--- config.mk ---
export PLATFORM = asap7
export DESIGN_NAME = msrv32_load_unit_seq
export DESIGN_NICKNAME = d
export VERILOG_FILES = /design/src/rtl/msrv32_load_unit_seq.sv
export SDC_FILE = /design/constraint.sdc
export NUM_CORES = 1
export LEC_CHECK = 0
export ABC_AREA = 1
export BUFFER_PORTS_ARGS = -buffer_cell BUFx2_ASAP7_75t_R
export CAP_MARGIN = 20
export CORE_ASPECT_RATIO = 2
export CORE_MARGIN = 1.2
export CORE_UTILIZATION = 45
export CORNER = WC
export DETAILED_ROUTE_END_ITERATION = 8
export GPL_ROUTABILITY_DRIVEN = 0
export GPL_TIMING_DRIVEN = 0
export PLACE_DENSITY = 0.75
export SYNTH_ARGS = -nofsm -noshare
export SYNTH_HDL_FRONTEND = slang
export SYNTH_SLANG_ARGS = --single-unit
--- constraint.sdc ---
# times in ps, capacitances in fF
create_clock -name ms_riscv32_mp_clk_in -period 1940 [get_ports ms_riscv32_mp_clk_in]
set_clock_uncertainty 15 [all_clocks]
set_input_delay 194 -clock ms_riscv32_mp_clk_in [delete_from_list [all_inputs] [get_ports ms_riscv32_mp_clk_in]]
set_output_delay 194 -clock ms_riscv32_mp_clk_in [all_outputs]
set_load 0.5 [all_outputs]
--- src/rtl/msrv32_load_unit_seq.sv ---
// Sequential load unit: word-aligned bus reads, optional two-beat split for boundary-crossing loads, byte align + extend.
// Latency: accept at N, dmreq at N+1, result at N+3 with zero bus wait; a split adds two cycles; a blocked crossing load answers at N+1.
// Backpressure: one load in flight (lu_ready_out low otherwise); dmaddr held until dmready. Macro MSRV32_MISALIGN_SPLIT_EN enables the split.
module msrv32_load_unit_seq #(
  parameter int DATA_W = 32,
  parameter int ADDR_W = 32,
  parameter int TAG_W  = 5
) (
  input  logic              ms_riscv32_mp_clk_in,
  input  logic              ms_riscv32_mp_rst_in,
  input  logic              lu_req_in,
  output logic              lu_ready_out,
  input  logic [ADDR_W-1:0] lu_addr_in,
  input  logic [1:0]        load_size_in,
  input  logic              load_unsigned_in,
  input  logic [TAG_W-1:0]  lu_tag_in,
  output logic              ms_riscv32_mp_dmreq_out,
  output logic [ADDR_W-1:0] ms_riscv32_mp_dmaddr_out,
  input  logic              ms_riscv32_mp_dmready_in,
  input  logic              ms_riscv32_mp_dmvalid_in,
  input  logic [DATA_W-1:0] ms_riscv32_mp_dmdata_in,
  input  logic              ahb_resp_in,
  output logic              lu_valid_out,
  output logic [DATA_W-1:0] lu_output_out,
  output logic [TAG_W-1:0]  lu_tag_out,
  output logic              lu_error_out,
  output logic              lu_misaligned_out
);
  localparam int BYTES = DATA_W / 8;
  localparam int OFF_W = $clog2(BYTES);

  typedef enum logic [2:0] {
    S_IDLE,
    S_ADDR0,
    S_DATA0,
`ifdef MSRV32_MISALIGN_SPLIT_EN
    S_ADDR1,
    S_DATA1,
`endif
    S_RESP
  } state_t;

  state_t              state_q, state_d;
  logic [ADDR_W-1:0]   addr_q, addr_d;
  logic [1:0]          size_q, size_d;
  logic                uns_q, uns_d;
  logic [TAG_W-1:0]    tag_q, tag_d;
  logic [DATA_W-1:0]   lo_q, lo_d;
  logic [DATA_W-1:0]   hi_q, hi_d;
  logic                err_q, err_d;
  logic                mis_q, mis_d;
  logic [DATA_W-1:0]   out_q, out_d;
  logic [TAG_W-1:0]    otag_q, otag_d;

  logic [OFF_W-1:0]    req_off;
  logic [1:0]          req_size;
  logic                req_uns;
  logic [1:0]          eff_size;
  logic [3:0]          size_bytes;
  logic                split;
  logic [2*DATA_W-1:0] sh;
  logic                fill;
  logic [DATA_W-1:0]   res;

  // While idle the request fields come straight from the port, afterwards from the latch.
  assign req_off  = (state_q == S_IDLE) ? lu_addr_in[OFF_W-1:0] : addr_q[OFF_W-1:0];
  assign req_size = (state_q == S_IDLE) ? load_size_in : size_q;
  assign req_uns  = (state_q == S_IDLE) ? load_unsigned_in : uns_q;

  // A doubleword on a 32-bit bus degrades to a word.
  assign eff_size = (DATA_W == 32 && req_size == 2'b11) ? 2'b10 : req_size;

  // Access size in bytes and whether the access crosses a bus word.
  always_comb begin
    size_bytes = 4'd1;
    case (eff_size)
      2'b00:   size_bytes = 4'd1;
      2'b01:   size_bytes = 4'd2;
      2'b10:   size_bytes = 4'd4;
      default: size_bytes = 4'd8;
    endcase
    split = ({{(4-OFF_W){1'b0}}, req_off} + size_bytes) > 4'(BYTES);
  end

  // Align the captured beats, then sign- or zero-fill above the access width.
  always_comb begin
    sh   = {hi_d, lo_d} >> {req_off, 3'b000};
    fill = 1'b0;
    case (eff_size)
      2'b00:   fill = ~req_uns & sh[7];
      2'b01:   fill = ~req_uns & sh[15];
      2'b10:   fill = ~req_uns & sh[31];
      default: fill = 1'b0;
    endcase
    res = sh[DATA_W-1:0];
    for (int i = 0; i < DATA_W; i++) begin
      if (i >= 8 * int'(size_bytes)) res[i] = fill;
    end
  end

  // Next-state and holding-register update for the bus sequence.
  always_comb begin
    state_d = state_q;
    addr_d  = addr_q;
    size_d  = size_q;
    uns_d   = uns_q;
    tag_d   = tag_q;
    lo_d    = lo_q;
    hi_d    = hi_q;
    err_d   = err_q;
    mis_d   = mis_q;
    case (state_q)
      S_IDLE: begin
        if (lu_req_in) begin
          addr_d = lu_addr_in;
          size_d = load_size_in;
          uns_d  = load_unsigned_in;
          tag_d  = lu_tag_in;
          lo_d   = '0;
          hi_d   = '0;
          err_d  = 1'b0;
          mis_d  = 1'b0;
`ifdef MSRV32_MISALIGN_SPLIT_EN
          state_d = S_ADDR0;
`else
          if (split) begin
            mis_d   = 1'b1;
            state_d = S_RESP;
          end else begin
            state_d = S_ADDR0;
          end
`endif
        end
      end
      S_ADDR0: if (ms_riscv32_mp_dmready_in) state_d = S_DATA0;
      S_DATA0: begin
        if (ms_riscv32_mp_dmvalid_in) begin
          lo_d = ms_riscv32_mp_dmdata_in;
          if (ahb_resp_in) begin
            err_d   = 1'b1;
            state_d = S_RESP;
`ifdef MSRV32_MISALIGN_SPLIT_EN
          end else if (split) begin
            state_d = S_ADDR1;
`endif
          end else begin
            state_d = S_RESP;
          end
        end
      end
`ifdef MSRV32_MISALIGN_SPLIT_EN
      S_ADDR1: if (ms_riscv32_mp_dmready_in) state_d = S_DATA1;
      S_DATA1: begin
        if (ms_riscv32_mp_dmvalid_in) begin
          hi_d    = ms_riscv32_mp_dmdata_in;
          err_d   = ahb_resp_in;
          state_d = S_RESP;
        end
      end
`endif
      S_RESP:  state_d = S_IDLE;
      default: state_d = S_IDLE;
    endcase
  end

  // Result and tag are captured on entry to RESP and persist until the next one.
  always_comb begin
    out_d  = out_q;
    otag_d = otag_q;
    if (state_d == S_RESP) begin
      out_d  = (err_d || mis_d) ? '0 : res;
      otag_d = tag_d;
    end
  end

  // State and holding registers; reset abandons any access in flight.
  always_ff @(posedge ms_riscv32_mp_clk_in or posedge ms_riscv32_mp_rst_in) begin
    if (ms_riscv32_mp_rst_in) begin
      state_q <= S_IDLE;
      addr_q  <= '0;
      size_q  <= '0;
      uns_q   <= 1'b0;
      tag_q   <= '0;
      lo_q    <= '0;
      hi_q    <= '0;
      err_q   <= 1'b0;
      mis_q   <= 1'b0;
      out_q   <= '0;
      otag_q  <= '0;
    end else begin
      state_q <= state_d;
      addr_q  <= addr_d;
      size_q  <= size_d;
      uns_q   <= uns_d;
      tag_q   <= tag_d;
      lo_q    <= lo_d;
      hi_q    <= hi_d;
      err_q   <= err_d;
      mis_q   <= mis_d;
      out_q   <= out_d;
      otag_q  <= otag_d;
    end
  end

  assign lu_ready_out            = (state_q == S_IDLE);
  assign lu_valid_out            = (state_q == S_RESP);
  assign lu_output_out           = out_q;
  assign lu_tag_out              = otag_q;
  assign lu_error_out            = (state_q == S_RESP) && err_q;
  assign lu_misaligned_out       = (state_q == S_RESP) && mis_q;

`ifdef MSRV32_MISALIGN_SPLIT_EN
  assign ms_riscv32_mp_dmreq_out  = (state_q == S_ADDR0) || (state_q == S_ADDR1);
  assign ms_riscv32_mp_dmaddr_out = (state_q == S_ADDR0) ? (addr_q & ~ADDR_W'(BYTES - 1)) :
                                    (state_q == S_ADDR1) ? ((addr_q & ~ADDR_W'(BYTES - 1)) + ADDR_W'(BYTES)) :
                                    '0;
`else
  assign ms_riscv32_mp_dmreq_out  = (state_q == S_ADDR0);
  assign ms_riscv32_mp_dmaddr_out = (state_q == S_ADDR0) ? (addr_q & ~ADDR_W'(BYTES - 1)) : '0;
`endif

endmodule
* Yosys cells after proc, flatten, opt, wreduce, memory -nomap -nowiden
Index checks and enable logic that the tools add are counted.
** Word-level totals
- Output and inout bits :: 74
- Flip-flop bits (word level) :: 146
- Logic and storage cells :: 122
** Operators by class
- Bitwise gates (word level) :: 4
- Magnitude comparators :: 33
- Mux-type cells :: 59
- Reduce and logical (&&, ||, !) cells :: 6
- Eq/ne operators :: 7
- $add $sub $neg :: 1
- Shift-type cells :: 1
** Operator list (number)
- 32-bit two-way mux :: 6
- 5-bit by 7-bit greater-or-equal comparator with 1-bit output, first input constant :: 16
- 32-bit case mux with 2 select lines :: 1
- 64-bit by 5-bit right shift with 32-bit output :: 1
- 4-bit by 7-bit greater-or-equal comparator with 1-bit output, first input constant :: 8
- 1-bit two-way mux :: 39
- 3-bit by 7-bit greater-or-equal comparator with 1-bit output, first input constant :: 4
- 1-bit by 7-bit greater-or-equal comparator with 1-bit output, first input constant :: 2
- 2-bit by 7-bit greater-or-equal comparator with 1-bit output, first input constant :: 2
- 4-bit case mux with 3 select lines :: 1
- 5-bit two-way mux :: 2
- 3-bit by 2-bit == test with 1-bit output, second input constant :: 3
- 3-bit two-way mux :: 3
- 3-bit case mux with 3 select lines :: 1
- 2-bit two-way mux :: 4
- 2-bit by 4-bit adder with 4-bit output :: 1
- 2-bit == test, second input constant :: 2
- 4-bit by 3-bit > comparator with 1-bit output, second input constant :: 1
- 1-bit AND :: 3
- 3-bit by 1-bit == test with 1-bit output, second input constant :: 1
- 3-bit logical NOT :: 1
- 1-bit case mux with 3 select lines :: 1
- 2-bit by 1-bit == test with 1-bit output, second input constant :: 1
- 1-bit logical AND :: 2
- other kinds (5) :: 5

* Logic depth before layout (Yosys ltp)
Gate-level depths: netlist of the first run.
- Depth after elaboration :: 13
- Gate-level depth with buffers :: 13
- Gate-level depth less buffers :: 11

* Worst setup path before layout of the first run
No wires, ideal clock.
- Path type :: input port to flip-flop
- Start point :: input port ms_riscv32_mp_dmvalid_in
- End point :: register out_q[6], in the netlist lu_output_out[6]
- Stages on the path :: 10
- Slack :: 1325.8 ps
- Library setup time :: 37.5 ps
- Required time :: 1887.5 ps
- Data arrival time :: 561.7 ps
- Cells stage by stage :: BUFx2 INVx1 BUFx2 NOR2x1 AOI211x1 AOI21x1 NAND2x1 AND3x1 AOI21x1 OAI21x1
** On the way
- Longest elaborated chain between the ends :: 7
** Ends and longest elaborated chain
- start: declaration :: RTL line 20 : input logic ms_riscv32_mp_dmvalid_in,
- 32-bit two-way mux :: RTL line 137 : if (ms_riscv32_mp_dmvalid_in) begin
- 32-bit case mux with 2 select lines :: RTL line 112 : case (state_q)
- 64-bit by 5-bit right shift with 32-bit output :: RTL line 87 : sh = {hi_d, lo_d} >> {req_off, 3'b000};
- 1-bit AND, on equally long branches :: RTL line 92, 90, 91
- 1-bit case mux with 3 select lines :: RTL line 89 : case (eff_size)
- 1-bit two-way mux :: RTL line 97 : if (i >= 8 * int'(size_bytes)) res[i] = fill;
- 32-bit two-way mux :: RTL line 171 : out_d = (err_d || mis_d) ? '0 : res;
- end signal: assignment :: RTL line 200 : out_q <= out_d;
- end: declaration :: RTL line 52 : logic [DATA_W-1:0] out_q, out_d;
Several ways; a longest one is shown, not always the timed one.
A chain may end at the register's enable or synchronous reset.

* Final worst setup path of the first run
- Start point :: register state_q[1]
- End point :: output port ms_riscv32_mp_dmaddr_out[19]
** On the way
- Longest elaborated chain between the ends :: 2
** Ends and longest elaborated chain
- start: declaration :: RTL line 43 : state_t state_q, state_d;
- start signal: assignment :: RTL line 191 : state_q <= state_d;
- 3-bit by 1-bit == test with 1-bit output :: RTL line 219 : assign ms_riscv32_mp_dmaddr_out = (state_q == S_ADDR0) ? (addr_q & ~ADDR_W'(BYTES - 1)) : '0;
- 32-bit two-way mux :: RTL line 219
- end: declaration :: RTL line 18 : output logic [ADDR_W-1:0] ms_riscv32_mp_dmaddr_out,
No other way between the ends.

==> results.py, run 1 <==
metrics = {
    "outcome": {
        "status": "finished, final reports clean",
    },
    "clocking": {
        "cts.clk_slew.worst_paths_ps": 18,
        "h-tree-depth": 4,
        "cts_setup_buffers": 0,
        "cts.sinks": 137,
        "cts-root-buf": "BUFx8",
        "ctsResizeCount": 0,
        "ctsHoldBuffers": 0,
        "cts_made_buffers": 17,
        "cts_tree": "built",
        "cts_buffer_depth": 2,
        "clk_latency_ps": 115,
    },
    "sta": {
        "grt_setup_unrepaired": "no",
        "fin_ws_ps": 1267,
        "finalSetupViolations": 0,
        "fin_crit_sh_pct": 34.7,
        "slew_headroom_pct": 48.6,
        "fin_crit_ps": 673,
        "drv_slew": 0,
        "tightest_slew_ps": 164,
        "setup_tns_ps": 0,
        "hold_violations": 0,
        "fmax_mhz": 1490,
    },
    "yosys": {
        "synth_simple_gate_area_share_pct": 19.6,
        "synth_compound_area_share_pct": 27.3,
        "synthXorXnorAreaFrac_pct": 0,
        "synth_cells": 836,
        "synthAdderAreaFrac_pct": 0.113,
        "yosys.area.top_type_share_pct": 44.8,
        "synth_cell_types": 28,
        "synth_area_leaders": "DFFASRHQNx1, NOR2x1, OAI21x1",
        "synth_area_um2": 116,
        "synth_top_area_cell": "DFFASRHQNx1",
        "ys_seq_area_share_pct": 44.8,
        "yosysWarnings": 1,
        "synth-seq-cells": 137,
        "synth_comb_area_leader": "compound AO/OA/AOI/OAI gates",
        "syn_area_per_cell_um2": 0.139,
    },
    "floorplan": {
        "die_h_um": 25.1,
        "start_util_pct": 45.9,
        "coreArea_um2": 253,
        "dieWidth_um": 13.8,
        "io_pins": 152,
        "die-area_um2": 345,
        "rows": 83,
    },
    "finish": {
        "layout-drive-gt1-share_pct": 27.1,
        "layout_commonest_cell": "BUFx2",
        "final_core_util_pct": 57.8,
        "nNetsFinal": 1223,
        "num-fill-cells": 1400,
        "n_antenna_cell": 0,
        "mostFrequentLayoutCells": "BUFx2, DFFASRHQNx1, TIEHIx1, NOR2x1, AO21x1",
        "syn_to_final_growth_pct": 26.1,
        "stdcell_count": 1324,
    },
    "run": {
        "max-cap-violations": 0,
    },
    "global_routing": {
        "grt_pass1_vias": 7859,
        "grt_pass1_wl_um": 4260,
        "track_usage_pct": 9.73,
        "grt_max_degree": 41,
        "grt_overflow": 0,
    },
    "critical_path": {
        "end_kind": "output port",
        "critical_path_class": "reg -> out",
        "crit_arrival_ps": 464,
        "cp.required_ps": 1731,
        "cp-start-kind": "register",
        "r2r_start": "state_q[0]",
        "crit_fanout": 10,
        "critical_path.startpoint": "state_q[1]",
    },
    "drt": {
        "dr_wl_m4_um": 224,
        "route.m3.wl_um": 1490,
        "drtAntennaViolNets": 0,
        "wl_m2_um": 903,
        "wl_um": 2710,
        "via_per_inst": 6.26,
        "dr.pass1.iters": 4,
        "drc": 0,
        "wl_per_cell_um": 2.05,
        "drtIter0Drc": 107,
        "num_vias": 8285,
    },
    "hold_path": {
        "hp-class": "reg -> reg",
        "holdCritStartpoint": "hi_q[18]",
    },
    "power": {
        "p_per_area_nw_per_um2": 2940,
        "vdd_drop_max_uv": 1960,
        "p_leak_nw": 1480,
        "p_total_uw": 430,
    },
    "placement": {
        "place_inst": 1292,
        "detailed_place_hpwl_um": 2170,
        "portBuffers": 149,
        "dpl_worst_slack_ps": 1209,
    },
}
-- cell type report --
cell class	instances	area (um2)	area share [%]
tie cells	139	6.08	4.16
well taps	166	4.84	3.31
clock buffers	24	6.52	4.46
multi-input cells	544	54.5	37.3
flip-flops and latches	137	51.9	35.5
clock inverters	8	0.685	0.469
inverters	94	4.20	2.87
plain buffers	59	5.28	3.61
repair buffers	153	12.1	8.31
-- where the power goes --
group	leakage, nW	switching (mW)	internal [mW]
Combinational	1050	0.145	0.0949
Sequential	287	0.0126	0.0886
Clock	151	0.0301	0.0571
Total	1480	0.188	0.241
-- cell usage after synthesis --
cell / n
NOR2x1: 127
AND2x4: 1
BUFx2: 48
OA21x2: 20
NAND2x1: 63
NAND3x1: 10
TIELOx1: 1
INVx1: 91
INVx2: 3
MAJx2: 1
AND2x2: 26
AO21x1: 93
BUFx3: 5
TIEHIx1: 1
BUFx12f: 4
AOI211x1: 2
AOI21x1: 84
BUFx6f: 2
NAND2x2: 3
AND3x1: 2
OAI21x1: 91
DFFASRHQNx1: 137
OR3x1: 4
AO32x1: 1
OAI22x1: 1
NOR2x2: 3
OR2x2: 8
OA211x2: 4
-- flip-flops by register name (all words and copies together), names as in the netlist, 2 cells and up --
signal and flops:
lo_q 32, state_q 2, lu_output_out 32, size_q 2, tag_q 5, hi_q 24
addr_q 32, lu_tag_out 5
-- critical path, stage by stage (launching register included) --
cell and delay, ps:
DFFASRHQNx1 93, BUFx6f 42, INVx2 20, NOR2x1 20, INVx1 35, BUFx2 73, NOR2x1 29, BUFx2 33
-- per-stage QoR --
step                      instance area (um2)  hold slack [ps]
final                                     146             66.1
after global routing                      146             68.8
after CTS                                 146             66.4
after detailed placement                  139             66.5
after global placement                    138             66.6
after floorplan                           122             64.6
-- routing by layer --
| metal | track usage, % | share of wire [%] | up-vias |
|---|---|---|---|
| M7 | 0 | 0 | - |
| M6 | 0 | 0 | 0 |
| M5 | 3.08 | 3.2 | 0 |
| M4 | 3.09 | 8.3 | 63 |
| M3 | 21.6 | 55 | 451 |
| M2 | 19.5 | 33 | 4606 |
| M1 | - | - | 3165 |
-- path summary, 6_finish.rpt --
check / depth (start not counted) / to / slack (ps)
setup / recovery: 7 / ms_riscv32_mp_dmaddr_out[19] / 1267
hold / removal: 1 / hi_q[18] / 66
setup reg to reg: 13 / lu_output_out[2] / 1291
hold reg to reg: 1 / hi_q[18] / 66
max in group asynchronous: 4 / size_q[0] / 1697
min in group asynchronous: 2 / tag_q[2] / 79
-- cells by family (layout without fill, tap and decap cells) --
kind of cell,Yosys count,after routing
fa+ha+maj,1,1
flops,137,137
compound gates,296,296
simple gates,247,247
buf+inv,153,338
other cells,2,139
Power figures use the tool's default switching activity.
==> inputs of run 2 (changes only) <==
==> constraint.sdc (replaced) <==
# times in ps, capacitances in fF
create_clock -name ms_riscv32_mp_clk_in -period 660 [get_ports ms_riscv32_mp_clk_in]
set_clock_uncertainty 15 [all_clocks]
set_input_delay 66 -clock ms_riscv32_mp_clk_in [delete_from_list [all_inputs] [get_ports ms_riscv32_mp_clk_in]]
set_output_delay 66 -clock ms_riscv32_mp_clk_in [all_outputs]
set_load 0.5 [all_outputs]
==> results.py, run 2 (synthesis gave the netlist of run 1 again) <==
metrics = {
    "outcome": {
        "status": "finished, final reports clean",
    },
    "clocking": {
        "cts-root-buf": "BUFx8",
        "clk_latency_ps": 114,
        "cts_setup_buffers": 0,
        "cts_buffer_depth": 2,
        "h-tree-depth": 4,
        "cts.sinks": 137,
        "cts.clk_slew.worst_paths_ps": 18,
        "cts_tree": "built",
        "cts_made_buffers": 17,
    },
    "drt": {
        "drtIter0Drc": 139,
        "wl_um": 2780,
        "highest_layer": "M5",
        "dr_wl_m4_um": 213,
        "dr.pass1.iters": 3,
        "route.m3.wl_um": 1590,
        "num_vias": 8639,
        "wl_m2_um": 916,
        "via_per_inst": 6.10,
        "drc": 0,
        "drtAntennaViolNets": 0,
        "wl_per_cell_um": 1.96,
    },
    "finish": {
        "syn_to_final_growth_pct": 31.7,
        "layout_commonest_cell": "BUFx2",
        "mostFrequentLayoutCells": "BUFx2, DFFASRHQNx1, TIEHIx1, NOR2x1, AO21x1",
        "layout-drive-gt1-share_pct": 32.6,
        "nNetsFinal": 1318,
        "n_antenna_cell": 0,
    },
    "critical_path": {
        "cp-start-kind": "register",
        "cp.required_ps": 721,
        "crit_arrival_ps": 702,
        "critical_path_class": "reg -> reg",
        "r2r_start": "state_q[0]",
        "rrSetupSlack_ps": 20,
        "crit_fanout": 10,
        "r2r-end": "lu_output_out[3]",
        "rr_worst_depth": 12,
        "end_kind": "register",
    },
    "sta": {
        "fmax_mhz": 1560,
        "fin_crit_sh_pct": 97.0,
        "setup_tns_ps": 0,
        "slew_headroom_pct": 49.7,
        "finalSetupViolations": 0,
        "grt_setup_unrepaired": "no",
        "drv_slew": 0,
        "tightest_slew_ps": 161,
        "hold_violations": 0,
        "fin_crit_ps": 640,
    },
    "power": {
        "p_leak_nw": 1570,
        "power_frac_comb_pct": 56.5,
        "switching_share_pct": 43.5,
        "clockPowerShare_pct": 19.9,
        "p_total_mw": 1.27,
        "vdd_drop_max_uv": 5550,
        "p_int_uw": 713,
        "power_frac_seq_pct": 23.6,
        "p_per_area_nw_per_um2": 8290,
        "power.switching_uw": 551,
    },
    "global_routing": {
        "track_usage_pct": 10.0,
        "grt_max_degree": 54,
        "grt_pass1_vias": 8277,
        "grt_overflow": 0,
        "grt_pass1_wl_um": 4390,
    },
    "hold_path": {
        "hp-class": "in -> reg",
        "whs_path_depth": 4,
        "holdPathEnd": "lo_q[26]",
        "holdCritStartpoint": "ms_riscv32_mp_dmdata_in[26]",
    },
    "placement": {
        "detailed_place_hpwl_um": 2150,
        "portBuffers": 149,
    },
    "floorplan": {
        "io_pins": 152,
        "die-area_um2": 345,
        "dieWidth_um": 13.8,
        "coreArea_um2": 253,
        "rows": 83,
        "start_util_pct": 45.9,
        "die_h_um": 25.1,
    },
    "run": {
        "max-cap-violations": 0,
    },
}
==> run 2: changes by cell type in the layout (fill, tap and decap cells not counted), sizes merged <==
| cell | delta |
|---|---|
| BUF | +97 |
| INV | -4 |
==> run 2: metrics by stage <==
step           utilization, %  setup WS (ps)  hold WS (ps)  area (um2)  instances
6_report                 60.4           19.8          5.06         153       1417
5_1_grt                  60.4           2.48         0.585         153       1417
4_1_cts                  60.3           13.0         0.266         153       1415
3_5_place_dp             54.8           22.0          66.9         139       1290
3_3_place_gp             54.4           27.2          66.7         138       1288
2_1_floorplan               -            102          61.6         122        973
==> run 2: per-layer routing <==
metal	vias to the layer above	track usage, %
M7	-	0
M6	0	0
M5	0	2.53
M4	61	3.04
M3	445	23.4
M2	4780	19.3
M1	3353	-
==> run 2: how the worst max path moves through the flow <==
stage                     from                end  slack (ps)
floorplan           state_q[0]  lu_output_out[25]         102
CTS                 state_q[0]   lu_output_out[0]          13
finish              state_q[0]   lu_output_out[3]          20
global placement    state_q[0]   lu_output_out[5]          27
global route        state_q[0]   lu_output_out[0]           2
detailed placement  state_q[0]   lu_output_out[0]          22
==> run 2: critical path: stages (launching register included) <==
cell,delay [ps]
DFFASRHQNx1,92
BUFx6f,43
AND2x4,37
BUFx12f,29
AOI21x1,47
INVx2,49
MAJx2,57
NAND2x2,25
AOI21x1,39
INVx2,39
BUFx2,75
NAND2x1,30
OAI21x1,17
==> run 2: repair_timing <==
action / in CTS / in global routing
resized for setup: 0 / 1
endpoints found under the setup margin: 0 / 11
endpoints found under the hold margin: 90 / 2
hold buffers: 95 / 2
==> run 2: power groups by stage <==
stage	sequential [mW]	combinational (mW)	clock [mW]
floorplan	0.298	0.577	0
global placement	0.300	0.700	0
detailed placement	0.301	0.706	0
CTS	0.298	0.716	0.255
global route	0.302	0.751	0.262
finish	0.298	0.716	0.252
==> run 2: area by class of cell <==
class | instances | area (um2)
Tap cell | 166 | 4.84
Sequential cell | 137 | 51.9
Inverter | 94 | 4.24
Fill cell | 1333 | 100
Buffer | 59 | 5.28
Timing Repair Buffer | 248 | 18.8
Clock buffer | 26 | 6.69
Multi-Input combinational cell | 544 | 54.5
Clock inverter | 4 | 0.350
Tie cell | 139 | 6.08
==> inputs of run 3 (changes only) <==
--- a/config.mk
+++ b/config.mk
@@ -9,13 +9,12 @@
 export BUFFER_PORTS_ARGS = -buffer_cell BUFx2_ASAP7_75t_R
 export CAP_MARGIN = 20
 export CORE_ASPECT_RATIO = 2
-export CORE_MARGIN = 1.2
-export CORE_UTILIZATION = 45
+export CORE_UTILIZATION = 30
 export CORNER = WC
 export DETAILED_ROUTE_END_ITERATION = 8
 export GPL_ROUTABILITY_DRIVEN = 0
 export GPL_TIMING_DRIVEN = 0
-export PLACE_DENSITY = 0.75
+export PLACE_DENSITY = 0.57
 export SYNTH_ARGS = -nofsm -noshare
 export SYNTH_HDL_FRONTEND = slang
 export SYNTH_SLANG_ARGS = --single-unit
==> results.py, run 3 (synthesis gave the netlist of run 1 again) <==
metrics = {
    "global_routing": {
        "grt_max_degree": 46,
        "track_usage_pct": 8.07,
        "grt_overflow": 0,
        "grt_pass1_wl_um": 4640,
        "grt_pass1_vias": 8253,
    },
    "finish": {
        "syn_to_final_growth_pct": 33.7,
        "layout_commonest_cell": "BUFx2",
        "nNetsFinal": 1328,
        "n_antenna_cell": 0,
        "layout-drive-gt1-share_pct": 33.3,
        "num-fill-cells": 1953,
        "mostFrequentLayoutCells": "BUFx2, DFFASRHQNx1, TIEHIx1, NOR2x1, AO21x1",
    },
    "hold_path": {
        "holdPathEnd": "lo_q[21]",
        "whs_path_depth": 4,
        "holdCritStartpoint": "ms_riscv32_mp_dmdata_in[21]",
        "hp-class": "in -> reg",
    },
    "power": {
        "power.switching_uw": 574,
        "p_leak_nw": 1580,
        "vdd_drop_max_uv": 2330,
        "p_total_mw": 1.28,
        "switching_share_pct": 44.9,
        "power_frac_comb_pct": 57.3,
        "clockPowerShare_pct": 19.4,
        "power_frac_seq_pct": 23.3,
        "p_per_area_nw_per_um2": 8240,
        "p_int_uw": 703,
    },
    "floorplan": {
        "rows": 102,
        "die_h_um": 29.8,
        "coreArea_um2": 382,
        "start_util_pct": 30.4,
        "die-area_um2": 474,
        "io_pins": 152,
        "dieWidth_um": 15.9,
    },
    "clocking": {
        "cts-root-buf": "BUFx8",
        "h-tree-depth": 4,
        "cts.sinks": 137,
        "clk_latency_ps": 115,
        "cts.clk_slew.worst_paths_ps": 19,
        "cts_buffer_depth": 2,
        "cts_tree": "built",
        "cts_made_buffers": 17,
    },
    "sta": {
        "hold_violations": 0,
        "fmax_mhz": 1580,
        "finalSetupViolations": 0,
        "fin_crit_sh_pct": 95.9,
        "tightest_slew_ps": 140,
        "drv_slew": 0,
        "grt_setup_unrepaired": "no",
        "setup_tns_ps": 0,
        "slew_headroom_pct": 56.2,
        "holdWs_ps": 5.22,
        "fin_crit_ps": 633,
    },
    "critical_path": {
        "critical_path_class": "reg -> reg",
        "end_kind": "register",
        "cp-start-kind": "register",
        "crit_arrival_ps": 698,
        "r2r-end": "lu_output_out[13]",
        "crit_fanout": 10,
        "cp.required_ps": 724,
        "r2r_start": "state_q[0]",
        "rrSetupSlack_ps": 27,
        "rr_worst_depth": 12,
    },
    "drt": {
        "drtIter0Drc": 135,
        "wl_per_cell_um": 2.11,
        "via_per_inst": 5.93,
        "num_vias": 8697,
        "drtAntennaViolNets": 0,
        "dr.pass1.iters": 3,
        "drc": 0,
        "wl_um": 3090,
    },
    "placement": {
        "detailed_place_hpwl_um": 2440,
        "portBuffers": 149,
    },
    "outcome": {
        "status": "finished, final reports clean",
    },
    "run": {
        "max-cap-violations": 0,
    },
}
[run 3: changes by cell type in the layout (fill, tap and decap cells not counted), sizes merged]
cell     change
BUF          +4
CKINVDC      +2
INV          +6
[run 3: metal layers]
layer | global-route usage [%] | vias up | wire length (um)
M1 | - | 3375 | -
M2 | 14.5 | 4837 | 967
M3 | 19.3 | 406 | 1810
M4 | 2.26 | 79 | 206
M5 | 2.56 | 0 | 106
M6 | 0 | 0 | 0
M7 | 0 | - | 0
[run 3: power groups by stage]
stage	clock (mW)	combinational [mW]	sequential, mW
after floorplan	0	0.577	0.298
after global placement	0	0.720	0.300
after detailed placement	0	0.725	0.301
after CTS	0.253	0.736	0.298
after global routing	0.259	0.771	0.301
final	0.248	0.733	0.297
[run 3: critical path, stage by stage, from the launching register on]
cell and delay (ps):
DFFASRHQNx1 92, BUFx6f 43, AND2x4 37, BUFx12f 29, AOI21x1 45, INVx2 50, MAJx2 57, NAND2x2 25
AOI21x1 42, INVx2 38, BUFx2 70, NAND2x1 28, OAI21x1 16
[run 3: area by class of cell]
cell class / instances / area, um2 / share of cell area (%)
well taps: 204 / 5.95 / 3.83
plain buffers: 59 / 5.29 / 3.41
clock inverters: 12 / 1.49 / 0.959
inverters: 94 / 4.26 / 2.74
multi-input cells: 544 / 54.5 / 35.2
tie cells: 139 / 6.08 / 3.92
repair buffers: 258 / 19.8 / 12.8
flip-flops and latches: 137 / 51.9 / 33.5
clock buffers: 20 / 5.79 / 3.73
[run 3: worst max path at each step]
stage                     from                 to  slack [ps]  cells after the start
finish              state_q[0]  lu_output_out[13]          27                     12
global route        state_q[0]  lu_output_out[25]           1                     13
CTS                 state_q[0]   lu_output_out[5]           8                     11
detailed placement  state_q[0]   lu_output_out[5]          15                     11
global placement    state_q[0]   lu_output_out[5]          18                     11
floorplan           state_q[0]  lu_output_out[25]         102                     12
[run 3: through the flow]
stage / worst slack (ps) / cells / utilization (%) / area, um2
5_1_grt: 1.37 / 1467 / 40.6 / 155
3_3_place_gp: 18.1 / 1326 / 36.3 / 139
6_report: 26.8 / 1467 / 40.6 / 155
4_1_cts: 7.94 / 1461 / 40.5 / 155
3_5_place_dp: 15.4 / 1329 / 36.6 / 140
2_1_floorplan: 102 / 973 / - / 122
[run 3: what timing repair did]
action | 4_1_cts | 5_1_grt
hold buffers | 100 | 0
hold endpoints to repair | 86 | 0
setup endpoints to repair | 0 | 30
setup buffers | 0 | 6
gates resized for setup | 0 | 3
